<file path="src/rtl/pixel_coord_accum.sv">
// Per-pixel homogeneous coordinate accumulator.
//
// Walks a frame of H_PIXELS x V_LINES in raster order and emits a word per pixel:
//   num_x = p1*x + p2*y + p3, num_y = p4*x + p5*y + p6, denom = p7*x + p8*y + p9
// It uses incremental adds only. Steps and row-rewind values are captured on start.
// The origin values are captured by loading them straight into the accumulators.
// Words are offered with a valid/ready handshake to a downstream divider.
//
// Ports:
//   clk, reset_n          clock (rising edge), synchronous active-low reset
//   start                 frame-start request, honoured only while idle
//   p1..p9_inv            step / origin coefficients (signed)
//   dec_num*_horiz,
//   dec_denom_horiz       row rewind values, step*(H_PIXELS-1), supplied precomputed
//   out_valid, out_ready  output handshake
//   num_x, num_y, denom   accumulated values for pixel (x_out, y_out)
//   last                  current word is the final pixel of the frame
//   busy                  frame in progress
//   frame_done            one-cycle pulse after the final pixel is accepted
module pixel_coord_accum #(
  parameter int unsigned H_PIXELS = 640,
  parameter int unsigned V_LINES  = 480
) (
  input  logic               clk,
  input  logic               reset_n,
  input  logic               start,
  input  logic signed [67:0] p1_inv,
  input  logic signed [68:0] p2_inv,
  input  logic signed [78:0] p3_inv,
  input  logic signed [67:0] p4_inv,
  input  logic signed [68:0] p5_inv,
  input  logic signed [78:0] p6_inv,
  input  logic signed [58:0] p7_inv,
  input  logic signed [59:0] p8_inv,
  input  logic signed [70:0] p9_inv,
  input  logic signed [78:0] dec_numx_horiz,
  input  logic signed [78:0] dec_numy_horiz,
  input  logic signed [70:0] dec_denom_horiz,
  output logic               out_valid,
  input  logic               out_ready,
  output logic signed [78:0] num_x,
  output logic signed [78:0] num_y,
  output logic signed [70:0] denom,
  output logic [9:0]         x_out,
  output logic [8:0]         y_out,
  output logic               last,
  output logic               busy,
  output logic               frame_done
);

  localparam logic [9:0] XLast = 10'(H_PIXELS - 1);
  localparam logic [8:0] YLast = 9'(V_LINES - 1);

  typedef enum logic {StIdle, StRun} state_e;

  state_e state_q, state_d;

  // Captured coefficients, already sign-extended to accumulator width.
  logic signed [78:0] step_hx_q, step_hy_q, step_vx_q, step_vy_q, rew_x_q, rew_y_q;
  logic signed [70:0] step_hd_q, step_vd_q, rew_d_q;

  logic signed [78:0] num_x_q, num_y_q;
  logic signed [70:0] denom_q;
  logic [9:0]         x_q;
  logic [8:0]         y_q;
  logic               frame_done_q, frame_done_d;

  logic load, xfer, at_x_end, at_last;

  assign at_x_end = (x_q == XLast);
  assign at_last  = at_x_end && (y_q == YLast);

  always_comb begin
    state_d      = state_q;
    load         = 1'b0;
    xfer         = 1'b0;
    frame_done_d = 1'b0;
    unique case (state_q)
      StIdle: begin
        if (start) begin
          load    = 1'b1;
          state_d = StRun;
        end
      end
      StRun: begin
        // start is deliberately not looked at here, even on the final transfer.
        if (out_ready) begin
          xfer = 1'b1;
          if (at_last) begin
            state_d      = StIdle;
            frame_done_d = 1'b1;
          end
        end
      end
      default: state_d = StIdle;
    endcase
  end

  always_ff @(posedge clk) begin
    if (!reset_n) begin
      state_q      <= StIdle;
      frame_done_q <= 1'b0;
      step_hx_q    <= '0;
      step_hy_q    <= '0;
      step_vx_q    <= '0;
      step_vy_q    <= '0;
      rew_x_q      <= '0;
      rew_y_q      <= '0;
      step_hd_q    <= '0;
      step_vd_q    <= '0;
      rew_d_q      <= '0;
      num_x_q      <= '0;
      num_y_q      <= '0;
      denom_q      <= '0;
      x_q          <= '0;
      y_q          <= '0;
    end else begin
      state_q      <= state_d;
      frame_done_q <= frame_done_d;
      if (load) begin
        step_hx_q <= {{11{p1_inv[67]}}, p1_inv};
        step_hy_q <= {{11{p4_inv[67]}}, p4_inv};
        step_vx_q <= {{10{p2_inv[68]}}, p2_inv};
        step_vy_q <= {{10{p5_inv[68]}}, p5_inv};
        step_hd_q <= {{12{p7_inv[58]}}, p7_inv};
        step_vd_q <= {{11{p8_inv[59]}}, p8_inv};
        rew_x_q   <= dec_numx_horiz;
        rew_y_q   <= dec_numy_horiz;
        rew_d_q   <= dec_denom_horiz;
        num_x_q   <= p3_inv;
        num_y_q   <= p6_inv;
        denom_q   <= p9_inv;
        x_q       <= '0;
        y_q       <= '0;
      end else if (xfer && !at_last) begin
        if (!at_x_end) begin
          num_x_q <= num_x_q + step_hx_q;
          num_y_q <= num_y_q + step_hy_q;
          denom_q <= denom_q + step_hd_q;
          x_q     <= x_q + 10'd1;
        end else begin
          // Rewind to column 0 of the current row, then step down one row.
          num_x_q <= num_x_q - rew_x_q + step_vx_q;
          num_y_q <= num_y_q - rew_y_q + step_vy_q;
          denom_q <= denom_q - rew_d_q + step_vd_q;
          x_q     <= '0;
          y_q     <= y_q + 9'd1;
        end
      end
    end
  end

  assign out_valid  = (state_q == StRun);
  assign busy       = (state_q == StRun);
  assign last       = out_valid && at_last;
  assign frame_done = frame_done_q;
  assign num_x      = num_x_q;
  assign num_y      = num_y_q;
  assign denom      = denom_q;
  assign x_out      = x_q;
  assign y_out      = y_q;

endmodule

</file>
<file path="config.mk">
export PLATFORM = asap7
export DESIGN_NAME = pixel_coord_accum
export DESIGN_NICKNAME = d
export VERILOG_FILES = /design/src/rtl/pixel_coord_accum.sv
export SDC_FILE = /design/constraint.sdc
export NUM_CORES = 2
export LEC_CHECK = 0
export BUFFER_PORTS_ARGS = -buffer_cell BUFx2_ASAP7_75t_R
export CAP_MARGIN = 10
export CORE_ASPECT_RATIO = 0.5
export CORE_MARGIN = 1
export CORE_UTILIZATION = 60
export CORNER = WC
export CTS_CLUSTER_DIAMETER = 30
export CTS_CLUSTER_SIZE = 30
export DETAILED_ROUTE_END_ITERATION = 10
export PLACE_DENSITY = 0.92
export REMOVE_ABC_BUFFERS = 1
export SETUP_SLACK_MARGIN = 20.0
export SLEW_MARGIN = 40
export SYNTH_ARGS = -nofsm -noshare
export SYNTH_HDL_FRONTEND = slang
export SYNTH_SLANG_ARGS = --single-unit
</file>
<file path="constraint.sdc">
# times in ps, capacitances in fF
create_clock -name clk -period 2110 [get_ports clk]
set_input_delay 422 -clock clk [delete_from_list [all_inputs] [get_ports clk]]
set_output_delay 422 -clock clk [all_outputs]
set_load 0.5 [all_outputs]
</file>
# Word level (Yosys, flattened, before mapping)
# Cells that the tools add are included.
word_totals:
  register_bits: 872
  elab_cells: 57
  output_inout_bits: 252
  input_bits: 855
op_classes:
  reduce_logical: 8
  eq_ne: 2
  bitwise: 2
  addsub: 11
  muxes: 18
op_table:
  columns: ["cell", "count"]
  rows:
  - ["2-to-1 mux 79 bit", 6]
  - ["2-to-1 mux 71 bit", 3]
  - ["adder 79 x 68 -> 79 bit", 2]
  - ["adder 79 x 69 -> 79 bit", 2]
  - ["subtractor 79 bit", 2]
  - ["adder 71 x 59 -> 71 bit", 1]
  - ["adder 71 x 60 -> 71 bit", 1]
  - ["subtractor 71 bit", 1]
  - ["adder 10 x 1 -> 10 bit (second input constant)", 1]
  - ["== test 10 bit (second input constant)", 1]
  - ["2-to-1 mux 10 bit", 1]
  - ["adder 9 x 1 -> 9 bit (second input constant)", 1]
  - ["== test 9 bit (second input constant)", 1]
  - ["2-to-1 mux 1 bit", 7]
  - ["logical AND 1 bit", 3]
  - ["AND reduction 3 bit", 1]
  - ["inverter 1 bit", 2]
  - ["case mux 1 bit (2 select lines)", 1]
  - ["AND reduction 2 bit", 1]
  - ["nonzero test 2 bit", 1]
  - ["OR reduction 2 bit", 1]
  - ["zero test 1 bit", 1]

# Logic depth before layout (Yosys ltp)
logic_depth:
  depth_word: 6
  depth_mapped: 17
  ltp_nobuf: 16

# Worst setup path after synthesis
# Ideal clock, no wire load.
synth_timing:
  kind: "register to register"
  start: "register, netlist name step_vx_q[68]"
  end: "register num_x_q[78] (netlist: num_x[78])"
  slack_ps: 1199.1
  t_arrival_ps: 883.3
  path_buffers: 1
  t_required_ps: 2082.4
  period_less_slack_ps: 910.9
  stages_incl_launch_ff: 15
  setup_ps: 27.6
  cell_sequence: "DFFHQNx1 > FAx1 > OA211x2 > AO21x1 > AO21x1 > AO21x1 > MAJx2 > MAJx2 > AO21x1 > AO21x1 > XNOR2x2 > OA21x2 > OAI21x1 > AO32x1 > BUFx2"
synth_between:
  elab_chain_len: 4
synth_lines:
  columns: ["element", "line_no", "text"]
  rows:
  - ["adder 79 x 69 -> 79 bit", "143", "num_x_q <= num_x_q - rew_x_q + step_vx_q;"]
  - ["2-to-1 mux 79 bit", "136", "if (!at_x_end) begin"]
  - ["2-to-1 mux 79 bit", "135", "end else if (xfer && !at_last) begin"]
  - ["2-to-1 mux 79 bit", "120", "if (load) begin"]
  - ["end signal: assignment", "130", "num_x_q <= p3_inv;"]
  - ["end signal: assignment", "137", "num_x_q <= num_x_q + step_hx_q;"]
  - ["end signal: assignment", "143", null]
  - ["end: declaration", "62", "logic signed [78:0] num_x_q, num_y_q;"]
# Every way passes these cells. The select of a mux whose other input is x is not followed.
# A chain may end at the register's enable or synchronous reset.

# Final worst setup path
layout_timing:
  start: "input port start"
  end: "register num_x_q[16] (netlist: num_x[16])"
layout_between:
  elab_chain_len: 3
  word_cells_on_any_way: 4
  classes_between: "mux: 3; reduce/logical: 1"
layout_lines:
  columns: ["element", "line_no", "text"]
  rows:
  - ["start: declaration", "26", "input logic start,"]
  - ["2-to-1 mux 1 bit (*)", "80", "if (start) begin"]
  - ["2-to-1 mux 1 bit (*)", "78", "unique case (state_q)"]
  - ["2-to-1 mux 79 bit or nonzero test 2 bit (tied branches)", null, null]
# Every way passes the cells marked *; elsewhere a longest branch is shown, timed or not.

==> summary.md <==
Status
• status: completed

Global route
• GR Overflow Total: 0
• global-route wire length before repair: 50.7 mm
• largest net degree at the start of global routing: 89
• global router's overall resource usage: 18.3%
• number of global-route vias before repair: 87776

Placement
• post-placement worst setup slack: 939 ps
• Placed Instance Area: 1240 sq um
• Detailed Place HPWL: 28.7 mm
• weighted congestion at the end of routability-driven global placement: 0.683
• total of buffers placed on input and output ports: 1106

Timing
• crit share post-route: 51.7%
• Worst Setup Slack, final: 1019 ps
• Hold WS: 107 ps
• setup TNS: 0 ps
• RSZ-0062 raised after global routing: no
• worst-margin pin slew: 211 ps
• Max Clk Rate: 0.917 GHz
• max-slew violation total from the final report: 0
• worst setup skew after layout: 16.5 ps
• count of final hold-check violations: 0
• Slew headroom: 34.2%
• final setup fails: 0
• post-layout min period: 1091 ps

Clocking
• H-Tree Level Count: 2
• cell chosen for the clock root: BUFx16f
• number of buffers added for setup after CTS: 0
• number of buffers inserted during clock tree synthesis: 35
• TritonCTS clock tree: done
• post-cts gate resize count: 0
• Clock Latency Late Sink: 131 ps
• Clock Pin Slew Worst Setup and Hold Paths: 27 ps
• CTS sink count: 872
• Hold-fix buffers, CTS: 0
• maximum count of clock buffers along a single path: 3

Critical path
• required arrival time at the worst endpoint: 2212 ps
• CP startpoint kind: input pin
• Slowest-stage cell, CP: BUFx8
• worst path cell trace: BUFx3 -> BUFx12 -> NAND2x2 -> BUFx8 -> BUFx24 -> BUFx6f -> BUFx16f -> BUFx16f -> BUFx5 -> BUFx16f -> BUFx16f -> OA21x2 -> AO21x1 -> OA211x2
• delay of the slowest critical-path stage: 84 ps
• Worst setup EP type: flop
• CP Class: input pin to flop
• Critical Path Most Common Cell: BUFx16f
• arrival time of data at the critical path endpoint: 1193 ps
• maximum fanout encountered on the critical timing path: 49

Routing
• via count normalized by instance count: 9.22
• DR pass1 iterations: 5
• residual antenna-violating net count after detailed routing: 0
• final wirelength: 35.8 mm
• drt first-iter violations: 3176
• WL per Instance: 3.31 um
• number of design rule violations left after detail routing: 0
• total via count after detailed routing: 99688

Synthesis
• predominant post-synthesis flop cell: DFFHQNx1
• number of instances in the synthesized netlist: 10056
• Synthesis Warnings: 1
• mean instance size in the synthesized netlist: 0.120 sq um
• post-synthesis sequential element count: 872
• share of the yosys chip area belonging to registers: 21.1%
• share of synthesized flip-flops with an asynchronous set or reset: 0%
• Distinct cells, synth: 54
• total standard cell area after synthesis: 1200 sq um

Final layout
• synthesis-to-layout area growth: 5.83%
• share of cells above drive strength 1: 52.9%
• most frequent standard cell in the layout excluding fill and tap cells: BUFx2
• fill cell count: 8920
• post-layout net count: 11525
• antenna fix cells: 0
• area taken by multi-input logic gates: 833 sq um
• final instance area: 1270 sq um
• storage element area: 254 sq um
• top library cells by usage in the layout, fill and taps aside: BUFx2 (1403), OA211x2 (1000), DFFHQNx1 (869)

Floorplanning
• io pins: 1107
• floorplan die width: 65.3 um
• area enclosed by the die boundary: 2200 sq um
• die outline height: 33.7 um
• effective utilization at floorplan: 60.7%
• std cell rows: 116
• floorplan core area: 1980 sq um

Power and ir drop
• PwrDens: 1380 nW/um^2
• worst vdd rail ir drop: 0.842 mV
• Pleak: 15500 nW

Min path
• class of the worst hold path: flop to flop

Flow run
• count of maximum capacitance violations: 0

[path summary, 6_finish.rpt]
check | from | cells after the start | slack, ps | end
worst max-delay path | start | 14 | 1019 | num_x[16]$_SDFFE_PN0P_
worst min-delay path | y_out[2]$_SDFFE_PP0P_ | 2 | 107 | y_out[2]$_SDFFE_PP0P_
worst max register to register | num_x[2]$_SDFFE_PN0P_ | 17 | 1096 | num_x[78]$_SDFFE_PN0P_
worst min register to register | y_out[2]$_SDFFE_PP0P_ | 2 | 107 | y_out[2]$_SDFFE_PP0P_
[registers in the layout, indices dropped and copies added, names as in the netlist]
name / count
x_out: 10
step_vd_q: 60
step_vx_q: 69
rew_d_q: 71
rew_x_q: 79
num_y: 79
step_vy_q: 69
step_hx_q: 68
y_out: 9
step_hd_q: 59
busy: 1
num_x: 79
frame_done: 1
rew_y_q: 79
step_hy_q: 68
denom: 71
[layer usage]
layer	GRT usage, %	wire length (um)	vias up
M1	-	-	34762
M2	36.0	9520	53030
M3	39.6	18000	9866
M4	5.05	5330	1957
M5	8.43	2840	55
M6	0.0861	53	18
M7	0.143	35	-
[cell usage after synthesis, drive strengths merged (4+ instances only)]
master	count	area (sq um)
OR5	18	2.11
AO221	146	21.3
AND2	650	56.9
BUF	1180	86.7
AO32	97	11.3
AO211	23	5.37
NAND2	773	67.6
AO31	11	2.57
INV	668	29.3
NAND3	32	5.13
NOR3	13	2.08
OA31	20	4.37
XOR2	550	88.2
MAJ	269	35.3
OR3	145	12.7
DFFHQN	872	254
AND5	17	1.98
FA	226	46.1
AOI21	115	13.4
AOI211	33	5.77
OR2	537	47.0
AOI22	15	2.19
XNOR2	384	61.8
OA21	450	45.9
OA211	1000	117
OA222	10	1.75
AND3	264	23.1
OAI22	27	3.94
OA22	44	6.42
AOI221	24	4.90
AO21	854	74.8
OR4	57	5.82
OAI21	156	18.2
OA221	4	0.933
AO22	41	5.39
AND4	158	16.1
NOR2	169	14.8
[critical path, delay by kind of cell]
family	cells	cell delay, ps
AO/OA/AOI/OAI	3	102
AND/OR/NAND/NOR	1	74
buffers and inverters	10	498
[through the flow]
step	utilization, %	instances	total power, mW
after detailed placement	62.5	10632	1.46
after floorplan	-	8876	1.43
after global placement	61.3	10405	1.42
final	64.2	10808	1.76
after global routing	64.2	10808	1.79
after CTS	63.4	10683	1.72
[layout make-up]
type	instances	share of cell area, %
multi-input cells	7336	65.4
flip-flops and latches	872	20.0
repair buffers	1531	10.2
inverters	668	2.30
clock buffers	50	1.30
well taps	350	0.802
clock inverters	1	0.0435
[power breakdown]
group          switching [mW]  internal [mW]  total (mW)
combinational           0.463          0.530        1.01
sequential             0.0509          0.425       0.478
clock                   0.134          0.138       0.273
total                   0.648           1.09        1.76
[cell families after synthesis]
| group | count (synthesis) | share of synthesized area, % |
|---|---|---|
| flops | 872 | 21.1 |
| simple gates | 2833 | 21.2 |
| buf+inv | 1848 | 9.64 |
| xor+xnor | 934 | 12.5 |
| fa+ha+maj | 495 | 6.77 |
| compound gates | 3074 | 28.7 |
(Power assumes the default switching activity.)
